This design was run with a modified .lib file in place of the original IHP SG13G2 PDK's. Gate delays, capacitances and power were changed (see the excerpt below), so these are not the results of the original IHP SG13G2. The PDK's .lef, .gds and wire RC files are unchanged.

File: config.mk
export PLATFORM = ihp-sg13g2
export DESIGN_NAME = audio_mixer_n_flat
export DESIGN_NICKNAME = d
export VERILOG_FILES = /design/src/rtl/audio_mixer_n_pkg.sv /design/src/rtl/audio_mixer_n_if.sv /design/src/rtl/audio_mixer_n_cfg_regs.sv /design/src/rtl/audio_mixer_n.sv /design/src/flat_wrapper.sv
export SDC_FILE = /design/constraint.sdc
export NUM_CORES = 1
export LEC_CHECK = 0
export BUFFER_PORTS_ARGS = -buffer_cell sg13g2_buf_2
export CAP_MARGIN = 30
export CORE_MARGIN = 35
export CORE_UTILIZATION = 55
export CTS_BUF_LIST = sg13g2_buf_16
export CTS_CLUSTER_DIAMETER = 50
export DETAILED_ROUTE_END_ITERATION = 7
export LIB_FILES = /design/modified/sg13g2_stdcell_typ_1p20V_25C.lib
export PLACE_DENSITY = 0.79
export SETUP_SLACK_MARGIN = 0.2
export SYNTH_ARGS = -nofsm -noshare
export SYNTH_HDL_FRONTEND = slang
export SYNTH_SLANG_ARGS = --single-unit
export TNS_END_PERCENT = 30
File: constraint.sdc
create_clock -name clk -period 7.3 [get_ports clk]
set_clock_uncertainty 0.15 [all_clocks]
set_input_delay 0.73 -clock clk [delete_from_list [all_inputs] [get_ports clk]]
set_output_delay 0.73 -clock clk [all_outputs]
set_load 0.02 [all_outputs]
File: src/rtl/audio_mixer_n_pkg.sv
// ============================================================================
// audio_mix_pkg : opcodes, FSM state type and clog2 helper for audio_mixer_n
// Revision: 1.0
// ============================================================================
`default_nettype none

package audio_mix_pkg;

  localparam logic [7:0] OP_NOP      = 8'd0;
  localparam logic [7:0] OP_SELECT   = 8'd1;
  localparam logic [7:0] OP_CH_VOL   = 8'd2;
  localparam logic [7:0] OP_CH_EN    = 8'd3;
  localparam logic [7:0] OP_MASTER   = 8'd4;
  localparam logic [7:0] OP_CLR_CLIP = 8'd5;

  typedef enum logic [1:0] {
    IDLE  = 2'd0,
    ACCUM = 2'd1,
    OUT   = 2'd2
  } state_t;

  function automatic int clog2(input int n);
    int r;
    r = 0;
    while ((1 << r) < n) r++;
    return r;
  endfunction

endpackage

`default_nettype wire

File: src/rtl/audio_mixer_n_if.sv
// ============================================================================
// audio_mixer_n_if : command, sample and mixed-output signals of the mixer
// Revision: 1.0
// ============================================================================
`default_nettype none

interface audio_mixer_n_if #(
  parameter int N_CH = 4,
  parameter int W    = 16
);
  logic              cmd_valid;
  logic [23:0]       cmd;
  logic [N_CH*W-1:0] ch_sample;
  logic [N_CH-1:0]   ch_valid;
  logic [W-1:0]      out_sample;
  logic              out_valid;
  logic              clip;
  logic              busy;

  modport master (
    output cmd_valid, cmd, ch_sample, ch_valid,
    input  out_sample, out_valid, clip, busy
  );

  modport slave (
    input  cmd_valid, cmd, ch_sample, ch_valid,
    output out_sample, out_valid, clip, busy
  );
endinterface

`default_nettype wire

File: src/rtl/audio_mixer_n_cfg_regs.sv
// ============================================================================
// mix_cfg_regs : command decode and per-channel volume/enable, select, master
// Revision: 1.0
// ============================================================================
`default_nettype none

module mix_cfg_regs
  import audio_mix_pkg::*;
#(
  parameter int N_CH = 4,
  parameter int CH_W = 4
) (
  input  logic              clk,
  input  logic              rst,
  input  logic              cmd_valid,
  input  logic [23:0]       cmd,
  output logic [3*N_CH-1:0] vol,
  output logic [N_CH-1:0]   en,
  output logic [2:0]        master_shift,
  output logic              clr_clip
);

  logic [CH_W-1:0]   select_q, select_d;
  logic [3*N_CH-1:0] vol_q, vol_d;
  logic [N_CH-1:0]   en_q, en_d;
  logic [2:0]        master_q, master_d;
  logic [7:0]        opcode;
  logic              sel_ok;
  int                sel_i;
  logic              unused_payload;

  assign opcode         = cmd[23:16];
  assign sel_i          = int'(select_q);
  assign sel_ok         = (sel_i < N_CH);
  assign unused_payload = ^cmd[15:0];

  always_comb begin
    select_d = select_q;
    vol_d    = vol_q;
    en_d     = en_q;
    master_d = master_q;
    if (cmd_valid) begin
      case (opcode)
        OP_SELECT: select_d = cmd[CH_W-1:0];
        // Out-of-range select makes per-channel writes no-ops
        OP_CH_VOL: if (sel_ok) vol_d[sel_i*3 +: 3] = cmd[2:0];
        OP_CH_EN:  if (sel_ok) en_d[sel_i +: 1]    = cmd[0];
        OP_MASTER: master_d = cmd[2:0];
        default:   ;
      endcase
    end
  end

  always_ff @(posedge clk or posedge rst) begin
    if (rst) begin
      select_q <= '0;
      vol_q    <= {N_CH{3'd7}};
      en_q     <= '1;
      master_q <= 3'd0;
    end else begin
      select_q <= select_d;
      vol_q    <= vol_d;
      en_q     <= en_d;
      master_q <= master_d;
    end
  end

  assign vol          = vol_q;
  assign en           = en_q;
  assign master_shift = master_q;
  assign clr_clip     = cmd_valid && (opcode == OP_CLR_CLIP);

endmodule

`default_nettype wire

File: src/rtl/audio_mixer_n.sv
// ============================================================================
// audio_mixer_n : N-channel sequential mixer with volume, enable, master shift
// Revision: 1.0
// ============================================================================
`default_nettype none

module audio_mixer_n
  import audio_mix_pkg::*;
#(
  parameter int N_CH = 4,
  parameter int W    = 16,
  parameter int CH_W = 4
) (
  input  logic            clk,
  input  logic            rst,
  audio_mixer_n_if.slave  bus
);

  localparam int              AW       = W + clog2(N_CH) + 1;
  localparam logic [AW-1:0]   SAT_MAX  = {{(AW-W){1'b0}}, {W{1'b1}}};
  localparam logic [CH_W-1:0] IDX_ONE  = CH_W'(1);
  localparam logic [CH_W-1:0] LAST_IDX = CH_W'(N_CH - 1);

  logic [3*N_CH-1:0] cfg_vol;
  logic [N_CH-1:0]   cfg_en;
  logic [2:0]        cfg_master;
  logic              clr_clip;

  mix_cfg_regs #(.N_CH(N_CH), .CH_W(CH_W)) u_cfg (
    .clk          (clk),
    .rst          (rst),
    .cmd_valid    (bus.cmd_valid),
    .cmd          (bus.cmd),
    .vol          (cfg_vol),
    .en           (cfg_en),
    .master_shift (cfg_master),
    .clr_clip     (clr_clip)
  );

  state_t            state_q, state_d;
  logic [N_CH*W-1:0] lat_q, lat_d, snap_q, snap_d;
  logic [3*N_CH-1:0] snap_vol_q, snap_vol_d;
  logic [N_CH-1:0]   snap_en_q, snap_en_d;
  logic [2:0]        snap_master_q, snap_master_d;
  logic              pending_q, pending_d;
  logic [CH_W-1:0]   idx_q, idx_d;
  logic [AW-1:0]     acc_q, acc_d;
  logic [W-1:0]      out_sample_q, out_sample_d;
  logic              out_valid_q, out_valid_d;
  logic              clip_q, clip_d;

  int                idx_i;
  logic [W-1:0]      cur_samp;
  logic [2:0]        cur_vol;
  logic              cur_en;
  logic [W+2:0]      gain;
  logic [W+2:0]      prod;
  logic [W-1:0]      term;
  logic              overflow;
  logic [W-1:0]      sat;
  logic              any_valid;

  always_comb begin
    lat_d = lat_q;
    for (int k = 0; k < N_CH; k++) begin
      if (bus.ch_valid[k]) lat_d[k*W +: W] = bus.ch_sample[k*W +: W];
    end
  end

  // Gain is (vol+1)/8, so the product never exceeds W+3 bits and the term fits W
  assign idx_i     = int'(idx_q);
  assign cur_samp  = snap_q[idx_i*W +: W];
  assign cur_vol   = snap_vol_q[idx_i*3 +: 3];
  assign cur_en    = snap_en_q[idx_i +: 1] == 1'b1;
  assign gain      = {{(W-1){1'b0}}, {1'b0, cur_vol} + 4'd1};
  assign prod      = {3'b000, cur_samp} * gain;
  assign term      = cur_en ? prod[W+2:3] : '0;
  assign overflow  = (acc_q > SAT_MAX);
  assign sat       = overflow ? {W{1'b1}} : acc_q[W-1:0];
  assign any_valid = |bus.ch_valid;

  always_comb begin
    state_d       = state_q;
    pending_d     = pending_q | any_valid;
    snap_d        = snap_q;
    snap_vol_d    = snap_vol_q;
    snap_en_d     = snap_en_q;
    snap_master_d = snap_master_q;
    idx_d         = idx_q;
    acc_d         = acc_q;
    out_sample_d  = out_sample_q;
    out_valid_d   = 1'b0;
    clip_d        = clip_q & ~clr_clip;
    case (state_q)
      IDLE: begin
        // A strobe in the snapshot cycle is folded into this mix, not left pending
        if (pending_q || any_valid) begin
          state_d       = ACCUM;
          snap_d        = lat_d;
          snap_vol_d    = cfg_vol;
          snap_en_d     = cfg_en;
          snap_master_d = cfg_master;
          pending_d     = 1'b0;
          acc_d         = '0;
          idx_d         = '0;
        end
      end
      ACCUM: begin
        acc_d = acc_q + {{(AW-W){1'b0}}, term};
        if (idx_q == LAST_IDX) state_d = OUT;
        else                   idx_d   = idx_q + IDX_ONE;
      end
      OUT: begin
        out_sample_d = sat >> snap_master_q;
        out_valid_d  = 1'b1;
        if (overflow) clip_d = 1'b1;
        state_d = IDLE;
      end
      default: state_d = IDLE;
    endcase
  end

  always_ff @(posedge clk or posedge rst) begin
    if (rst) begin
      state_q       <= IDLE;
      lat_q         <= '0;
      snap_q        <= '0;
      snap_vol_q    <= '0;
      snap_en_q     <= '0;
      snap_master_q <= 3'd0;
      pending_q     <= 1'b0;
      idx_q         <= '0;
      acc_q         <= '0;
      out_sample_q  <= '0;
      out_valid_q   <= 1'b0;
      clip_q        <= 1'b0;
    end else begin
      state_q       <= state_d;
      lat_q         <= lat_d;
      snap_q        <= snap_d;
      snap_vol_q    <= snap_vol_d;
      snap_en_q     <= snap_en_d;
      snap_master_q <= snap_master_d;
      pending_q     <= pending_d;
      idx_q         <= idx_d;
      acc_q         <= acc_d;
      out_sample_q  <= out_sample_d;
      out_valid_q   <= out_valid_d;
      clip_q        <= clip_d;
    end
  end

  assign bus.out_sample = out_sample_q;
  assign bus.out_valid  = out_valid_q;
  assign bus.clip       = clip_q;
  assign bus.busy       = (state_q != IDLE);

endmodule

`default_nettype wire

File: src/flat_wrapper.sv
// flat-port wrapper written by rule: the top's interface ports become plain ports
module audio_mixer_n_flat import audio_mix_pkg::*;
#(
  parameter int N_CH = 4,
  parameter int W    = 16,
  parameter int CH_W = 4
)
  (clk, rst, bus_cmd_valid, bus_cmd, bus_ch_sample, bus_ch_valid, bus_out_sample, bus_out_valid, bus_clip, bus_busy);
  audio_mixer_n_if #(.N_CH(N_CH), .W(W)) bus_i ();
  input  logic clk;
  input  logic rst;
  input wire logic [$bits(bus_i.cmd_valid)-1:0] bus_cmd_valid;
  input wire logic [$bits(bus_i.cmd)-1:0] bus_cmd;
  input wire logic [$bits(bus_i.ch_sample)-1:0] bus_ch_sample;
  input wire logic [$bits(bus_i.ch_valid)-1:0] bus_ch_valid;
  output wire logic [$bits(bus_i.out_sample)-1:0] bus_out_sample;
  output wire logic [$bits(bus_i.out_valid)-1:0] bus_out_valid;
  output wire logic [$bits(bus_i.clip)-1:0] bus_clip;
  output wire logic [$bits(bus_i.busy)-1:0] bus_busy;
  assign bus_i.cmd_valid = bus_cmd_valid;
  assign bus_i.cmd = bus_cmd;
  assign bus_i.ch_sample = bus_ch_sample;
  assign bus_i.ch_valid = bus_ch_valid;
  assign bus_out_sample = bus_i.out_sample;
  assign bus_out_valid = bus_i.out_valid;
  assign bus_clip = bus_i.clip;
  assign bus_busy = bus_i.busy;
  audio_mixer_n #(.N_CH(N_CH), .W(W), .CH_W(CH_W)) u_core (.clk(clk), .rst(rst), .bus(bus_i));
endmodule
File: ihp-sg13g2_excerpts/config.mk
# From ihp-sg13g2/config.mk (excerpt)
# The design's config.mk overrides what is set with ?=.
export DONT_USE_CELLS += \
sg13g2_lgcp_1 \
sg13g2_sighold \
sg13g2_slgcp_1 \
sg13g2_dfrbp_2
export IO_PLACER_V ?= Metal2
export IO_PLACER_H ?= Metal3
export CORE_MARGIN ?= 17.5
export PLACE_DENSITY ?= 0.65
export MIN_ROUTING_LAYER    ?= Metal2
export MAX_ROUTING_LAYER    ?= Metal5
File: ihp-sg13g2_excerpts/tech.lef
# From ihp-sg13g2/lef/sg13g2_tech.lef (excerpt)
LAYER Metal1
  TYPE ROUTING ;
  DIRECTION HORIZONTAL ;
  PITCH 0.42 ;
  WIDTH 0.16 ;
END Metal1
LAYER Metal2
  TYPE ROUTING ;
  DIRECTION VERTICAL ;
  PITCH 0.48 ;
  WIDTH 0.20 ;
END Metal2
LAYER Metal3
  TYPE ROUTING ;
  DIRECTION HORIZONTAL ;
  PITCH 0.42 ;
  WIDTH 0.20 ;
END Metal3
LAYER Metal4
  TYPE ROUTING ;
  DIRECTION VERTICAL ;
  PITCH 0.48 ;
  WIDTH 0.20 ;
END Metal4
LAYER Metal5
  TYPE ROUTING ;
  DIRECTION HORIZONTAL ;
  PITCH 0.42 ;
  WIDTH 0.20 ;
END Metal5
# From ihp-sg13g2/lef/sg13g2_stdcell.lef (excerpt)
SITE CoreSite
  CLASS CORE ;
  SIZE 0.48 BY 3.78 ;
END CoreSite
File: ihp-sg13g2_excerpts/setRC.tcl
# From ihp-sg13g2/setRC.tcl (excerpt)
# kohm/um and pF/um, for estimates until the routed wires are extracted.
set_layer_rc -layer Metal2 -resistance 2.53519E-03 -capacitance 1.69121E-04
set_layer_rc -layer Metal3 -resistance 1.54329E-03 -capacitance 1.82832E-04
set_layer_rc -layer Metal4 -resistance 6.31424E-04 -capacitance 1.66454E-04
set_layer_rc -layer Metal5 -resistance 6.84051E-04 -capacitance 8.57431E-05
set_wire_rc -signal -resistance 2.07259E-03 -capacitance 1.73072E-04
set_wire_rc -clock -resistance 2.48603E-03 -capacitance 1.44812E-04
File: ihp-sg13g2_excerpts/modified/cells.lib
/* modified .lib: these are not the original PDK's values */
/* An excerpt, not the whole library; the values are the modified ones that the flow read. Cells:
   for some kinds of gate, the type with the most instances after synthesis (run 1). It also covers
   part of the worst setup path after synthesis (run 1). Some of that path's arcs have their delay
   table, with only the index points near the path's slews and loads. Of an arc's conditions, only
   those that set its delay on the path are kept. Further tables are examples, with their first few
   index points only. Other cells, attributes and tables are omitted. */
/* /design/modified/sg13g2_stdcell_typ_1p20V_25C.lib (modified) */
library (sg13g2_stdcell_typ_1p20V_25C) {
  delay_model : table_lookup;
  capacitive_load_unit (1,pf);
  leakage_power_unit : "1pW";
  time_unit : "1ns";
  voltage_unit : "1V";
  nom_voltage : 1.2;
  power_lut_template (POWER_7x7ds1) {
    variable_1 : input_transition_time;
    variable_2 : total_output_net_capacitance;
  }
  lu_table_template (TIMING_DELAY_7x7ds1) {
    variable_1 : input_net_transition;
    variable_2 : total_output_net_capacitance;
  }
  power_lut_template (passive_POWER_7x1ds1) {
    variable_1 : input_transition_time;
  }
  cell (sg13g2_a21oi_1) {
    area : 9.072;
    cell_leakage_power : 87.0025;
    pin (Y) {
      direction : "output";
      function : "!((A1*A2)+B1)";
      max_capacitance : 0.3;
    }
    pin (A1) {
      direction : "input";
      capacitance : 0.0029235;
    }
    pin (A2) {
      direction : "input";
      capacitance : 0.00295801;
    }
    pin (B1) {
      direction : "input";
      capacitance : 0.00279194;
    }
  }
  cell (sg13g2_a22oi_1) {
    area : 10.8486;
    pin (Y) {
      direction : "output";
      function : "!((A1*A2)+(B1*B2))";
      max_capacitance : 0.3;
      timing () {
        related_pin : "B2";
        timing_sense : negative_unate;
        timing_type : combinational;
        when : "(A1 * !A2)";
        cell_fall (TIMING_DELAY_7x7ds1) {
          index_1 ("0.174, 0.3294, 0.6408");
          index_2 ("0.001, 0.0234");
          values ( \
            "0.073437, 0.204462", \
            "0.092646, 0.260422", \
            "0.119493, 0.34345" \
          );
        }
      }
    }
    pin (A1) {
      direction : "input";
      capacitance : 0.0030105;
    }
    pin (A2) {
      direction : "input";
      capacitance : 0.00300282;
    }
    pin (B1) {
      direction : "input";
      capacitance : 0.00294673;
    }
    pin (B2) {
      direction : "input";
      capacitance : 0.00292493;
    }
  }
  cell (sg13g2_and2_1) {
    area : 9.072;
    cell_leakage_power : 221.552;
    pin (X) {
      direction : "output";
      function : "(A*B)";
      max_capacitance : 0.3;
    }
    pin (A) {
      direction : "input";
      capacitance : 0.00216118;
    }
    pin (B) {
      direction : "input";
      capacitance : 0.0021557;
    }
  }
  cell (sg13g2_and4_1) {
    area : 14.5152;
    pin (X) {
      direction : "output";
      function : "(A*B*C*D)";
      max_capacitance : 0.3;
      timing () {
        related_pin : "C";
        timing_sense : positive_unate;
        timing_type : combinational;
        cell_fall (TIMING_DELAY_7x7ds1) {
          index_1 ("0.0966, 0.174, 0.3294");
          index_2 ("0.001, 0.0234");
          values ( \
            "0.145237, 0.222434", \
            "0.179962, 0.259194", \
            "0.23077, 0.313998" \
          );
        }
      }
    }
    pin (A) {
      direction : "input";
      capacitance : 0.0020143;
    }
    pin (B) {
      direction : "input";
      capacitance : 0.00212142;
    }
    pin (C) {
      direction : "input";
      capacitance : 0.00211751;
    }
    pin (D) {
      direction : "input";
      capacitance : 0.00212428;
    }
  }
  cell (sg13g2_buf_1) {
    area : 7.2576;
    cell_leakage_power : 100.388;
    pin (X) {
      direction : "output";
      function : "A";
      max_capacitance : 0.3;
    }
    pin (A) {
      direction : "input";
      capacitance : 0.00228602;
    }
  }
  cell (sg13g2_buf_8) {
    area : 23.5872;
    pin (X) {
      direction : "output";
      function : "A";
      max_capacitance : 2.4;
      timing () {
        related_pin : "A";
        timing_sense : positive_unate;
        timing_type : combinational;
        cell_fall (TIMING_DELAY_7x7ds1) {
          index_1 ("0.0186, 0.0966");
          index_2 ("0.001, 0.1872");
          values ( \
            "0.0901483, 0.183875", \
            "0.143283, 0.23874" \
          );
        }
      }
    }
    pin (A) {
      direction : "input";
      capacitance : 0.00865144;
    }
  }
  cell (sg13g2_dfrbpq_1) {
    area : 48.9888;
    cell_leakage_power : 403.308;
    pin (Q) {
      direction : "output";
      function : "IQ";
      max_capacitance : 0.3;
      timing () {
        related_pin : "CLK";
        timing_sense : non_unate;
        timing_type : rising_edge;
        cell_rise (TIMING_DELAY_7x7ds1) {
          index_1 ("0.0186, 0.0966");
          index_2 ("0.001, 0.0234");
          values ( \
            "0.225089, 0.319041", \
            "0.279192, 0.373971" \
          );
        }
      }
    }
    pin (CLK) {
      direction : "input";
      capacitance : 0.00332362;
      internal_power () {
        rise_power (passive_POWER_7x1ds1) {
          index_1 ("0.0186, 0.0966");
          values ( \
            "0.0184482, 0.017803" \
          );
        }
      }
    }
    pin (D) {
      direction : "input";
      capacitance : 0.00170354;
    }
    pin (RESET_B) {
      direction : "input";
      capacitance : 0.00610399;
    }
    ff (IQ,IQN) {
      clear : "RESET_B'";
      clocked_on : "CLK";
      next_state : "D";
    }
  }
  cell (sg13g2_inv_1) {
    area : 5.4432;
    cell_leakage_power : 69.3035;
    pin (Y) {
      direction : "output";
      function : "!(A)";
      max_capacitance : 0.3;
      timing () {
        related_pin : "A";
        timing_sense : negative_unate;
        timing_type : combinational;
        cell_rise (TIMING_DELAY_7x7ds1) {
          index_1 ("0.0186, 0.0966, 0.174");
          index_2 ("0.001, 0.0234, 0.039");
          values ( \
            "0.0232381, 0.0959335, 0.144795", \
            "0.0450117, 0.143938, 0.194746", \
            "0.055889, 0.181964, 0.238698" \
          );
        }
      }
    }
    pin (A) {
      direction : "input";
      capacitance : 0.00341227;
    }
  }
  cell (sg13g2_mux2_1) {
    area : 18.144;
    cell_leakage_power : 214.315;
    pin (X) {
      direction : "output";
      function : "(!S*A0)+(S*A1)";
      max_capacitance : 0.3;
      timing () {
        related_pin : "S";
        timing_sense : negative_unate;
        timing_type : combinational;
        when : "(A0 * !A1)";
        cell_fall (TIMING_DELAY_7x7ds1) {
          index_1 ("0.0186, 0.0966, 0.174");
          index_2 ("0.001, 0.0234");
          values ( \
            "0.256423, 0.378665", \
            "0.318185, 0.440294", \
            "0.357542, 0.479433" \
          );
        }
      }
      internal_power () {
        related_pin : "S";
        rise_power (POWER_7x7ds1) {
          index_1 ("0.0186, 0.0966");
          index_2 ("0.001, 0.0234, 0.039");
          values ( \
            "0.0114367, 0.0119163, 0.0119509", \
            "0.0113216, 0.0117769, 0.0118505" \
          );
        }
      }
    }
    pin (A0) {
      direction : "input";
      capacitance : 0.00269713;
    }
    pin (A1) {
      direction : "input";
      capacitance : 0.00279807;
    }
    pin (S) {
      direction : "input";
      capacitance : 0.0048988;
    }
  }
  cell (sg13g2_nand2_1) {
    area : 7.2576;
    cell_leakage_power : 94.2449;
    pin (Y) {
      direction : "output";
      function : "!(A*B)";
      max_capacitance : 0.3;
    }
    pin (A) {
      direction : "input";
      capacitance : 0.0023376;
    }
    pin (B) {
      direction : "input";
      capacitance : 0.00241228;
    }
  }
  cell (sg13g2_nand4_1) {
    area : 10.8864;
    pin (Y) {
      direction : "output";
      function : "!(A*B*C*D)";
      max_capacitance : 0.3;
      timing () {
        related_pin : "A";
        timing_sense : negative_unate;
        timing_type : combinational;
        cell_rise (TIMING_DELAY_7x7ds1) {
          index_1 ("0.0186, 0.0966, 0.174, 0.3294");
          index_2 ("0.001, 0.0234");
          values ( \
            "0.03107, 0.103458", \
            "0.0598788, 0.152758", \
            "0.0741816, 0.192072", \
            "0.0928498, 0.253254" \
          );
        }
      }
    }
    pin (A) {
      direction : "input";
      capacitance : 0.00232553;
    }
    pin (B) {
      direction : "input";
      capacitance : 0.00243838;
    }
    pin (C) {
      direction : "input";
      capacitance : 0.00245355;
    }
    pin (D) {
      direction : "input";
      capacitance : 0.00242947;
    }
  }
  cell (sg13g2_nor2_1) {
    area : 7.2576;
    cell_leakage_power : 87.0697;
    pin (Y) {
      direction : "output";
      function : "!(A+B)";
      max_capacitance : 0.3;
    }
    pin (A) {
      direction : "input";
      capacitance : 0.00276702;
    }
    pin (B) {
      direction : "input";
      capacitance : 0.00265634;
    }
  }
  cell (sg13g2_nor4_1) {
    area : 10.8864;
    pin (Y) {
      direction : "output";
      function : "!(A+B+C+D)";
      max_capacitance : 0.3;
      timing () {
        related_pin : "D";
        timing_sense : negative_unate;
        timing_type : combinational;
        cell_rise (TIMING_DELAY_7x7ds1) {
          index_1 ("0.0186, 0.0966");
          index_2 ("0.001, 0.0234, 0.039");
          values ( \
            "0.0940928, 0.449703, 0.691801", \
            "0.126377, 0.483331, 0.726561" \
          );
        }
      }
    }
    pin (A) {
      direction : "input";
      capacitance : 0.00271794;
    }
    pin (B) {
      direction : "input";
      capacitance : 0.00273273;
    }
    pin (C) {
      direction : "input";
      capacitance : 0.00270482;
    }
    pin (D) {
      direction : "input";
      capacitance : 0.00257766;
    }
  }
  cell (sg13g2_o21ai_1) {
    area : 9.072;
    cell_leakage_power : 149.435;
    pin (Y) {
      direction : "output";
      function : "!((A1+A2)*B1)";
      max_capacitance : 0.3;
      timing () {
        related_pin : "B1";
        timing_sense : negative_unate;
        timing_type : combinational;
        when : "(!A1 * A2)";
        cell_fall (TIMING_DELAY_7x7ds1) {
          index_1 ("0.0186, 0.0966");
          index_2 ("0.001, 0.0234");
          values ( \
            "0.0387763, 0.159285", \
            "0.0651747, 0.209429" \
          );
        }
      }
      internal_power () {
        related_pin : "B1";
        rise_power (POWER_7x7ds1) {
          index_1 ("0.0186, 0.0966");
          index_2 ("0.001, 0.0234, 0.039");
          values ( \
            "0.00288265, 0.00375682, 0.00374384", \
            "0.0026216, 0.00335506, 0.0034214" \
          );
        }
      }
    }
    pin (A1) {
      direction : "input";
      capacitance : 0.00306811;
    }
    pin (A2) {
      direction : "input";
      capacitance : 0.00303995;
    }
    pin (B1) {
      direction : "input";
      capacitance : 0.00292076;
    }
  }
  cell (sg13g2_or2_1) {
    area : 9.072;
    cell_leakage_power : 118.342;
    pin (X) {
      direction : "output";
      function : "(A+B)";
      max_capacitance : 0.3;
      timing () {
        related_pin : "A";
        timing_sense : positive_unate;
        timing_type : combinational;
        cell_fall (TIMING_DELAY_7x7ds1) {
          index_1 ("0.0186, 0.0966");
          index_2 ("0.001, 0.0234, 0.039");
          values ( \
            "0.137238, 0.232916, 0.286238", \
            "0.18069, 0.277586, 0.330955" \
          );
        }
      }
    }
    pin (A) {
      direction : "input";
      capacitance : 0.00229594;
    }
    pin (B) {
      direction : "input";
      capacitance : 0.00213632;
    }
  }
  cell (sg13g2_xnor2_1) {
    area : 14.5152;
    cell_leakage_power : 210.348;
    pin (Y) {
      direction : "output";
      function : "!(A^B)";
      max_capacitance : 0.3;
      timing () {
        related_pin : "A";
        timing_sense : non_unate;
        timing_type : combinational;
        cell_rise (TIMING_DELAY_7x7ds1) {
          index_1 ("0.0186, 0.0966");
          index_2 ("0.001, 0.0234");
          values ( \
            "0.0658193, 0.225562", \
            "0.0991447, 0.264485" \
          );
        }
      }
    }
    pin (A) {
      direction : "input";
      capacitance : 0.00590288;
    }
    pin (B) {
      direction : "input";
      capacitance : 0.00534273;
    }
  }
}
The following results are with the modified .lib, not the original.
== Use of the excerpt's cells after synthesis (run 1) ==
{| class="wikitable"
|+ Instances and area
! library cell !! count !! total area (um^2)
|-
| dfrbpq_1 || 214 || 10483.6
|-
| mux2_1 || 179 || 3247.8
|-
| nand2_1 || 102 || 740.3
|-
| buf_1 || 93 || 675.0
|-
| nor2_1 || 93 || 675.0
|-
| o21ai_1 || 87 || 789.3
|-
| a21oi_1 || 70 || 635.0
|-
| inv_1 || 46 || 250.4
|-
| xnor2_1 || 43 || 624.2
|-
| and2_1 || 42 || 381.0
|-
| a22oi_1 || 31 || 336.3
|-
| nand4_1 || 25 || 272.2
|-
| or2_1 || 16 || 145.2
|-
| and4_1 || 6 || 87.1
|-
| nor4_1 || 6 || 65.3
|-
| buf_8 || 5 || 117.9
|-
| types not in the excerpt (19) || 256 || 3766.7
|-
| total || 1314 || 23292.1
|}

== Slew, load and delay along the worst setup path after synthesis (run 1) ==
OpenSTA, ideal clock, no wires.

* Path kind: flip-flop to flip-flop
* Launch clock arrival: 0.0000 ns

{| class="wikitable"
|+ Arc by arc
! library cell !! arc !! transitions !! slew at the input (ns) !! load (pF) !! cell delay (ns)
|-
| dfrbpq_1 || CLK->Q || rise->rise || 0.0000 || 0.0175 || 0.2813
|-
| buf_16 || A->X || rise->rise || 0.1160 || 0.0851 || 0.1670
|-
| mux4_1 || S0->X || rise->fall || 0.0556 || 0.0026 || 0.4059
|-
| buf_2 || A->X || fall->fall || 0.0690 || 0.0239 || 0.1655
|-
| and2_1 || A->X || fall->fall || 0.0715 || 0.0085 || 0.1277
|-
| buf_8 || A->X || fall->fall || 0.0527 || 0.0231 || 0.1245
|-
| mux2_2 || S->X || fall->rise || 0.0362 || 0.0088 || 0.2745
|-
| buf_8 || A->X || rise->rise || 0.0767 || 0.0223 || 0.1322
|-
| nand4_1 || C->Y || rise->fall || 0.0390 || 0.0100 || 0.1798
|-
| and4_1 || C->X || fall->fall || 0.1707 || 0.0036 || 0.1876
|-
| buf_4 || A->X || fall->fall || 0.0377 || 0.0133 || 0.1146
|-
| or2_1 || A->X || fall->fall || 0.0371 || 0.0090 || 0.1818
|-
| (+6 left out) || - || - || - || - || -
|-
| buf_8 || A->X || fall->fall || 0.0670 || 0.0135 || 0.1295
|-
| nor4_1 || D->Y || fall->rise || 0.0320 || 0.0028 || 0.1287
|-
| a221oi_1 || B1->Y || rise->fall || 0.1517 || 0.0067 || 0.1203
|-
| nand4_1 || A->Y || fall->rise || 0.1102 || 0.0062 || 0.0850
|-
| o21ai_1 || B1->Y || rise->fall || 0.0664 || 0.0140 || 0.1332
|-
| a221oi_1 || B2->Y || fall->rise || 0.1438 || 0.0084 || 0.2142
|-
| a22oi_1 || B2->Y || rise->fall || 0.1772 || 0.0029 || 0.0848
|-
| o21ai_1 || A2->Y || fall->rise || 0.0743 || 0.0039 || 0.1276
|-
| buf_4 || A->X || rise->rise || 0.1079 || 0.0157 || 0.1846
|-
| a21o_1 || A2->X || rise->rise || 0.0525 || 0.0051 || 0.1111
|-
| and4_1 || C->X || rise->rise || 0.0368 || 0.0049 || 0.2040
|-
| mux2_1 || S->X || rise->fall || 0.0609 || 0.0017 || 0.2938
|}

* Data arrival time: 5.0988 ns
* Data required time: 6.9595 ns
* Slack: 1.8607 ns

The following results are with the modified .lib, not the original.
==> flow_summary.ini, run 1 <==
[status]
status = finished, final reports clean

[cts]
cts_buffer_depth = 3
path_clk_slew_ns = 0.04
numCtsBuffers = 40
cts_num_sinks = 214
ctsHtreeMaxLevel = 3
cts_tree = done
clock_latency_ns = 0.39
root_buffer = buf_16
postCtsHoldBufs = 0

[worst_setup_path]
cp.arrival_ns = 6.60
cpPeakStageDelay_ns = 0.72
critPathSlowestCell = mux4_1
critical_path.top_delay_family = multiplexers
end_kind = register
cp_max_fo = 8
path_buf_inv = 1
worst_setup_path_start_kind = register
cp.required_ns = 7.36
crit_type = reg2reg
r2r_slack_ns = 0.75
crit_chain = buf_4 -> mux4_1 -> mux2_1 -> mux2_1 -> mux2_1 -> xnor2_1 -> or2_1 -> nand4_1 -> and2_1 -> a221oi_1 -> mux2_1 -> o21ai_1 -> nand4_1 -> a221oi_1 -> nand4_1 -> o21ai_1 -> a221oi_1 -> a22oi_1 -> o21ai_1 -> nand2b_2 -> and4_1 -> mux2_1
path_common_cell = mux2_1

[synth]
ys_seq_elements = 214
syn_inst = 1314
netlist_area_mm2 = 0.0233
postSynthAreaPerCell_um2 = 17.7
synth_ff_type = dfrbpq_1
syn-num-nets = 1409
yosys_warnings = 1
synthDistinctLibCells = 35
ys_seq_area_share_pct = 45.0

[global_routing]
grt_first_pass_wirelength_um = 69500
grt_util_all_layers_pct = 7.50
antenna_found_initial = 0
gr-total-overflow = 0
grt_max_degree = 9
grt_pass1_vias = 10220

[detailed_routing]
via_count = 10004
drc = 0
drt_first_iter_violations = 537
drt-vias-per-instance = 6.83
wl_metal3_um = 18700
routed_wl_um = 44200
wl_per_cell_um = 30.2
drtPass1Iterations = 4
wl_metal2_um = 24500
dr_wl_metal4_um = 945
ant_nets = 0

[die]
placeableCoreArea_mm2 = 0.0412
ios = 114
die_area_mm2 = 0.0761
die_x_um = 276
die_y_um = 276
rows = 53
initial_core_util_pct = 56.6
tap-cell-count = 0

[place]
place_congestion = 0.510
dp_slack_ns = 0.587
portBuffers = 101
place_hpwl_um = 33400

[cells_and_area]
diodes = 0
nets = 1550
fill_cells = 1920
final_cell_mix = dfrbpq_1 (214), mux2_1 (179), buf_1 (113)
final_common_cell = dfrbpq_1
drive_above_1_share_pct = 10.6
areaGrowthSynthToFinish_pct = 11.6

[timing]
timing.slew.headroom_pct = 78.9
slew_viol_final = 0
min_period_ns = 6.55
finalCritPeriodShare_pct = 89.7
setup_tns_ns = 0
hold_viol_final = 0
drv_fanout = 0
setup_slack_ns = 0.755
rsz0062_at_grt = false
max_freq_ghz = 0.153
setup_violations = 0
worst_pin_slew_ns = 0.528

[power]
vdd_ir_drop_max_mv = 11.2
pwr_density_cell_mw_per_mm2 = 304
p_leak_nw = 1470

[flow_run]
maxCapViolCount = 0

[worst_hold_path]
hp-class = reg2reg
==> worst paths after layout <==
path,start,endpoint,cells past startpoint
worst max-delay path,u_core.idx_q[0]$_DFFE_PP0P_,u_core.acc_q[18]$_DFFE_PP0P_,22
worst min-delay path,u_core.u_cfg.vol[5]$_DFFE_PP1P_,u_core.snap_vol_q[5]$_DFFE_PP0P_,1
worst max register to register,u_core.idx_q[0]$_DFFE_PP0P_,u_core.acc_q[18]$_DFFE_PP0P_,22
worst min register to register,u_core.u_cfg.vol[5]$_DFFE_PP1P_,u_core.snap_vol_q[5]$_DFFE_PP0P_,1
max in group asynchronous,rst,u_core.snap_q[6]$_DFFE_PP0P_,8
min in group asynchronous,rst,u_core.u_cfg.vol[7]$_DFFE_PP1P_,2
==> registers in the layout, indices dropped and copies added (netlist names) <==
| register | flops |
|---|---|
| u_core.u_cfg.en | 4 |
| u_core.snap_master_q | 3 |
| u_core.state_q | 2 |
| u_core.snap_vol_q | 12 |
| u_core.u_cfg.master_shift | 3 |
| u_core.lat_q | 64 |
| u_core.u_cfg.select_q | 4 |
| u_core.u_cfg.vol | 12 |
| u_core.bus.clip | 1 |
| u_core.pending_q | 1 |
| u_core.snap_q | 64 |
| u_core.bus.out_sample | 16 |
| u_core.bus.out_valid | 1 |
| u_core.snap_en_q | 4 |
| u_core.idx_q | 4 |
| u_core.acc_q | 19 |
==> metrics by stage <==
stage	area [um^2]	total power [mW]	std cells	utilization, %	hold WS [ns]
final	26000	7.90	1465	63.2	0.226
after global placement	24000	6.31	1412	58.3	0.200
after detailed placement	24000	6.40	1412	58.3	0.204
after global routing	26000	8.24	1465	63.2	0.240
after CTS	26000	7.87	1464	63.1	0.229
after floorplan	23300	6.04	1314	-	0.189
==> power breakdown <==
part           switching, mW  total (mW)  internal [mW]
Clock                  0.407        1.46           1.05
Sequential             0.158        3.56           3.40
Combinational           1.37        2.89           1.52
==> per-layer routing <==
| layer | share of wire, % | vias to the layer above | global-route usage, % |
|---|---|---|---|
| Metal4 | 2.1 | 0 | 0.0443 |
| Metal3 | 42 | 190 | 11.5 |
| Metal1 | - | 5120 | - |
| Metal2 | 56 | 4694 | 19.2 |
| Metal5 | 0 | - | 0 |
==> synth_stat cells, drive strengths merged (31+ instances only) <==
| cell type | instances | area (um^2) |
|---|---|---|
| mux2 | 180 | 3270 |
| nand3 | 46 | 417 |
| o21ai | 87 | 789 |
| and2 | 42 | 381 |
| inv | 46 | 250 |
| a22oi | 31 | 336 |
| nor2 | 93 | 675 |
| xnor2 | 43 | 624 |
| a21oi | 71 | 650 |
| buf | 118 | 1040 |
| dfrbpq | 214 | 10500 |
| nand2 | 102 | 740 |
| a21o | 37 | 470 |
==> kinds of logic (layout without fill, tap and decap cells) <==
logic type / Yosys count / count (layout) / synth area share, %
simple gates: 413 / 413 / 15.4
compound gates: 245 / 245 / 10.8
mux: 210 / 210 / 18.9
xor+xnor: 68 / 68 / 4.24
buf+inv: 164 / 315 / 5.55
flops: 214 / 214 / 45.0
==> layout make-up <==
class | instances | area [um^2] | share of cell area (%)
multi-input cells | 936 | 11500 | 44.3
flip-flops and latches | 214 | 10500 | 40.3
clock buffers | 42 | 1910 | 7.33
repair buffers | 217 | 1770 | 6.80
inverters | 46 | 250 | 0.963
clock inverters | 10 | 76.2 | 0.293
==> what timing repair did <==
item | 4_1_cts | 5_1_grt
resized for setup | 0 | 3
setup buffers | 0 | 1
setup endpoints to repair | 0 | 6
Note: power is estimated with default switching activity, not from simulation.
==> inputs of run 2 (changes only) <==
--- a/config.mk
+++ b/config.mk
@@ -14,6 +14,7 @@
 export DETAILED_ROUTE_END_ITERATION = 7
 export LIB_FILES = /design/modified/sg13g2_stdcell_typ_1p20V_25C.lib
 export PLACE_DENSITY = 0.79
+export RECOVER_POWER = 50
 export SETUP_SLACK_MARGIN = 0.2
 export SYNTH_ARGS = -nofsm -noshare
 export SYNTH_HDL_FRONTEND = slang
The following results are with the modified .lib, not the original.
==> run 2 against run 1 <==
Compared with the run above:
- clock power about the same
- hold slack about the same
- clock-buffer cell count unchanged
- die area unchanged
- combinational power about the same
- critical endpoint unchanged
- sequential cell count unchanged
- highest routed layer unchanged
- wire length about the same
==> flow_summary.ini, run 2 (synthesis results as in run 1) <==
[worst_setup_path]
cp_max_fo = 8
cp.arrival_ns = 6.61
reg2reg_depth = 22
crit_type = reg2reg
critical_path.top_delay_family = multiplexers
path_buf_inv = 1
rr_endpoint = u_core.acc_q[18]$_DFFE_PP0P_
cp.required_ns = 7.36
worst_setup_path_start_kind = register
rr_startpoint = u_core.idx_q[1]$_DFFE_PP0P_
path_common_cell = mux2_1
end_kind = register
critPathSlowestCell = mux4_1
r2r_slack_ns = 0.74
cpPeakStageDelay_ns = 0.60
crit_chain = buf_1 -> mux4_1 -> mux2_1 -> mux2_1 -> mux2_1 -> xnor2_1 -> or2_1 -> nand4_1 -> and2_1 -> a221oi_1 -> mux2_1 -> o21ai_1 -> nand4_1 -> a221oi_1 -> nand4_1 -> o21ai_1 -> a221oi_1 -> a22oi_1 -> o21ai_1 -> nand2b_2 -> and4_1 -> mux2_1

[timing]
setup_violations = 0
rsz0062_at_grt = false
max_freq_ghz = 0.153
finalCritPeriodShare_pct = 89.8
timing.slew.headroom_pct = 78.4
min_period_ns = 6.56
worst_pin_slew_ns = 0.541
slew_viol_final = 0
drv_fanout = 0
setup_tns_ns = 0
holdWs_ns = 0.226
hold_viol_final = 0
setup_slack_ns = 0.743

[place]
portBuffers = 101
dpl-instance-area_mm2 = 0.0240
place_congestion = 0.510
dp_slack_ns = 0.587
place_hpwl_um = 33400
dpl.cell_count = 1412

[cts]
cts_tree = done
root_buffer = buf_16
numCtsBuffers = 40
ctsHtreeMaxLevel = 3
cts_buffer_depth = 3
clock_latency_ns = 0.39
cts_num_sinks = 214
path_clk_slew_ns = 0.04
postCtsHoldBufs = 0

[status]
status = finished, final reports clean

[die]
die_y_um = 276
rows = 53
die_area_mm2 = 0.0761
die_x_um = 276
ios = 114
placeableCoreArea_mm2 = 0.0412
initial_core_util_pct = 56.6
tap-cell-count = 0

[global_routing]
use_metal2_pct = 19.2
grt_max_degree = 9
grt_busiest_layer = Metal2
grtUsagemetal3_pct = 11.5
grtUsagemetal4_pct = 0.0443
grt_util_all_layers_pct = 7.50
grt_first_pass_wirelength_um = 69500
gr-total-overflow = 0
antenna_found_initial = 0
grt_pass1_vias = 10220

[cells_and_area]
layoutNonFillerInstCount = 1465
fill_cells = 1931
nets = 1550
diodes = 0
top_regs = u_core.lat_q x64, u_core.snap_q x64, u_core.acc_q x19
areaGrowthSynthToFinish_pct = 11.5
drive_above_1_share_pct = 9.15
final_common_cell = dfrbpq_1
final_cell_mix = dfrbpq_1 (214), mux2_1 (179), buf_1 (135)
final_area_mm2 = 0.0260

[worst_hold_path]
holdPathStages = 1
hp-class = reg2reg
hold_path_startpoint = u_core.u_cfg.vol[5]$_DFFE_PP1P_
hold_end = u_core.snap_vol_q[5]$_DFFE_PP0P_

[detailed_routing]
drtPass1Iterations = 5
drc = 0
drt_first_iter_violations = 553
drt-vias-per-instance = 6.85
via_count = 10038
ant_nets = 0
routed_wl_um = 44200
wl_per_cell_um = 30.2

[power]
vdd_ir_drop_max_mv = 11.1
p_leak_nw = 1470
pwr_density_cell_mw_per_mm2 = 304

[flow_run]
maxCapViolCount = 0
## run 2: cell types whose count changed in the layout (fill, tap and decap cells not counted)
cell	delta
buf_1	+22
buf_2	-22
## run 2: per-layer routing
layer   share of wire [%]  vias to the layer above  routed length [um]
Metal2                 55                     4700               24300
Metal3                 42                      219               18700
Metal5                  0                        -                   0
Metal1                  -                     5119                   -
Metal4                2.7                        0                1180
## run 2: how the worst max path moves through the flow
stage | slack, ns | endpoint | startpoint | depth (start not counted)
finish | 0.74 | u_core.acc_q[18]$_DFFE_PP0P_ | u_core.idx_q[1]$_DFFE_PP0P_ | 22
CTS | 0.43 | u_core.acc_q[18]$_DFFE_PP0P_ | u_core.idx_q[0]$_DFFE_PP0P_ | 23
global route | 0.27 | u_core.acc_q[18]$_DFFE_PP0P_ | u_core.idx_q[1]$_DFFE_PP0P_ | 23
global placement | 0.77 | u_core.acc_q[18]$_DFFE_PP0P_ | u_core.idx_q[0]$_DFFE_PP0P_ | 23
floorplan | 0.87 | u_core.acc_q[0]$_DFFE_PP0P_ | rst | 1
detailed placement | 0.59 | u_core.acc_q[18]$_DFFE_PP0P_ | u_core.idx_q[0]$_DFFE_PP0P_ | 23
## run 2: layout make-up
type / instances / area [um^2] / area share [%]
flip-flops and latches: 214 / 10500 / 40.4
clock buffers: 42 / 1910 / 7.34
inverters: 46 / 250 / 0.964
clock inverters: 10 / 76.2 / 0.294
multi-input cells: 936 / 11500 / 44.4
repair buffers: 217 / 1730 / 6.66
## run 2: metrics by stage
stage | power [mW] | utilization (%)
after detailed placement | 6.40 | 58.3
after global placement | 6.31 | 58.3
after global routing | 8.23 | 63.1
final | 7.89 | 63.1
after CTS | 7.87 | 63.1
after floorplan | 6.04 | -
## run 2: report_power, final
group          internal [mW]  switching (mW)
clock                   1.05           0.408
sequential              3.40           0.156
combinational           1.51            1.37
total                   5.96            1.93
## run 2: what timing repair did
item,CTS,global route
setup buffers,0,1
endpoints found under the setup margin,0,6
gates resized for setup,0,3
==> inputs of run 3 (changes only) <==
--- a/config.mk
+++ b/config.mk
@@ -5,6 +5,7 @@
 export SDC_FILE = /design/constraint.sdc
 export NUM_CORES = 1
 export LEC_CHECK = 0
+export ABC_AREA = 1
 export BUFFER_PORTS_ARGS = -buffer_cell sg13g2_buf_2
 export CAP_MARGIN = 30
 export CORE_MARGIN = 35
The following results are with the modified .lib, not the original.
==> run 3 against run 2 <==
Compared with the run above:
- fmax is 29% higher
- critical path depth is 12 higher
- sequential share of layout area is 1.7 points higher
- sequential cell count stayed put
- design area is 4.0% lower
- core utilization is 0.43 points higher
- non-clock buffer count is 12 lower
- largest cell class is now sequential cells
==> flow_summary.ini, run 3 <==
[status]
status = finished, final reports clean

[worst_hold_path]
holdPathStages = 1
hp-class = reg2reg

[cts]
cts_num_sinks = 214
clock_latency_ns = 0.39
cts_tree = done
cts-resized-gates = 0
numCtsBuffers = 40
path_clk_slew_ns = 0.04
cts_setup_buffers = 0
ctsHtreeMaxLevel = 3
root_buffer = buf_16
cts_buffer_depth = 3
postCtsHoldBufs = 0

[synth]
ys_seq_elements = 214
synth_top_area_cell = dfrbpq_1
synthDistinctLibCells = 36
synth_top_area_share_pct = 47.7
synth_ff_type = dfrbpq_1
ys_seq_area_share_pct = 47.7
synth_common_cells = nand2_1 (272), dfrbpq_1 (214), o21ai_1 (158), inv_1 (147), a21oi_1 (111)
synth_area_leaders = dfrbpq_1 (48%), nand2_1 (9.0%), mux2_1 (8.2%), o21ai_1 (6.5%), a21oi_1 (4.6%)
postSynthAreaPerCell_um2 = 15.5
yosys_warnings = 1
synth.most_common_cell = nand2_1
netlist_area_mm2 = 0.0220
syn_inst = 1422
syn-num-nets = 1517

[place]
portBuffers = 101
place_congestion = 0.511
place_hpwl_um = 33000

[worst_setup_path]
reg2reg_depth = 34
cp.required_ns = 7.32
critPathSlowestCell = dfrbpq_1
path_common_cell = nand2_1
worst_setup_path_start_kind = register
cp_max_fo = 8
cpPeakStageDelay_ns = 0.48
end_kind = register
r2r_slack_ns = 2.20
crit_type = reg2reg
cp.arrival_ns = 5.12

[die]
die_area_mm2 = 0.0729
ios = 114
die_y_um = 270
initial_core_util_pct = 56.0
placeableCoreArea_mm2 = 0.0392
rows = 52
die_x_um = 270
tap-cell-count = 0

[flow_run]
maxCapViolCount = 0

[global_routing]
grt_max_degree = 9
grt_util_all_layers_pct = 7.52
grt_first_pass_wirelength_um = 65900
grt_pass1_vias = 10002
gr-total-overflow = 0
antenna_found_initial = 0

[cells_and_area]
diodes = 0
final_cell_mix = nand2_1 (272), dfrbpq_1 (214), o21ai_1 (158)
areaGrowthSynthToFinish_pct = 13.3
nets = 1705
final_common_cell = nand2_1
fill_cells = 1910
post-route-util_pct = 63.5
drive_above_1_share_pct = 14.7
top_regs = u_core.lat_q x64, u_core.snap_q x64, u_core.acc_q x19

[timing]
setup_tns_ns = 0
min_period_ns = 5.10
timing.slew.headroom_pct = 81.5
rsz0062_at_grt = false
worst_pin_slew_ns = 0.465
finalCritPeriodShare_pct = 69.9
max_freq_ghz = 0.196
drv_fanout = 0
setup_violations = 0
hold_viol_final = 0
slew_viol_final = 0

[detailed_routing]
drtPass1Iterations = 4
via_count = 9967
wl_per_cell_um = 26.0
ant_nets = 0
drt_first_iter_violations = 493
routed_wl_um = 42200
drc = 0
drt-vias-per-instance = 6.16
-- run 3: cell types whose count changed after synthesis, moves of 28 or more --
| cell | previous run | this run |
|---|---|---|
| nand2_1 | 102 | 272 |
| inv_1 | 46 | 147 |
| mux2_1 | 179 | 99 |
| o21ai_1 | 87 | 158 |
| nand2_2 | 0 | 67 |
| buf_1 | 93 | 39 |
| nor2_1 | 93 | 50 |
| a21oi_1 | 70 | 111 |
| and2_1 | 42 | 7 |
| a21o_1 | 37 | 7 |
| mux4_1 | 30 | 0 |
| xnor2_1 | 43 | 15 |
-- run 3: path summary, 6_finish.rpt --
| path | start | end |
|---|---|---|
| max reg2reg | u_core.idx_q[0]$_DFFE_PP0P_ | u_core.acc_q[17]$_DFFE_PP0P_ |
| min in group asynchronous | rst | u_core.lat_q[1]$_DFF_PP0_ |
| max in group asynchronous | rst | u_core.lat_q[36]$_DFF_PP0_ |
| max | u_core.idx_q[0]$_DFFE_PP0P_ | u_core.acc_q[17]$_DFFE_PP0P_ |
| min | u_core.u_cfg.vol[9]$_DFFE_PP1P_ | u_core.snap_vol_q[9]$_DFFE_PP0P_ |
| min reg2reg | u_core.u_cfg.vol[9]$_DFFE_PP1P_ | u_core.snap_vol_q[9]$_DFFE_PP0P_ |
-- run 3: final cells by class --
class | instances | area (um^2) | area share (%)
Timing Repair Buffer | 205 | 1630 | 6.54
Clock inverter | 8 | 67.1 | 0.269
Multi-Input combinational cell | 990 | 9860 | 39.5
Inverter | 159 | 936 | 3.76
Sequential cell | 214 | 10500 | 42.1
Clock buffer | 43 | 1950 | 7.83
-- run 3: cell families after synthesis --
| group | share of synthesized area (%) |
|---|---|
| AND/OR/NAND/NOR | 21.6 |
| XOR/XNOR | 2.05 |
| multiplexers | 8.17 |
| AO/OA/AOI/OAI | 13.0 |
| buffers and inverters | 7.53 |
| flip-flops | 47.7 |
-- run 3: through the flow --
step                setup slack [ns]  cell area, um^2  cells  hold slack (ns)
floorplan                      0.872            22000   1422            0.220
global placement                2.41            23000   1568            0.239
detailed placement              2.26            23000   1568            0.242
CTS                             2.19            25000   1619            0.263
global route                    1.61            24900   1619            0.280
finish                          2.20            24900   1619            0.255
-- run 3: critical path: cells and delay by family, from the launching register on --
family | cells | cell delay (ns)
buffers and inverters | 3 | 0.76
XOR/XNOR | 4 | 0.70
AND/OR/NAND/NOR | 23 | 2.36
flip-flops | 1 | 0.48
AO/OA/AOI/OAI | 4 | 0.41
-- run 3: per-layer routing --
metal	routed length, um	vias up	GRT usage (%)	part of all wire (%)
Metal1	-	5225	-	-
Metal2	22400	4508	18.7	53
Metal3	18500	228	12.0	44
Metal4	1250	6	0.0348	3.0
Metal5	53	-	0	0.13
Power of run 3 is not shown: default switching activity piles up to over one toggle a cycle in this logic, so the estimate is an artifact.
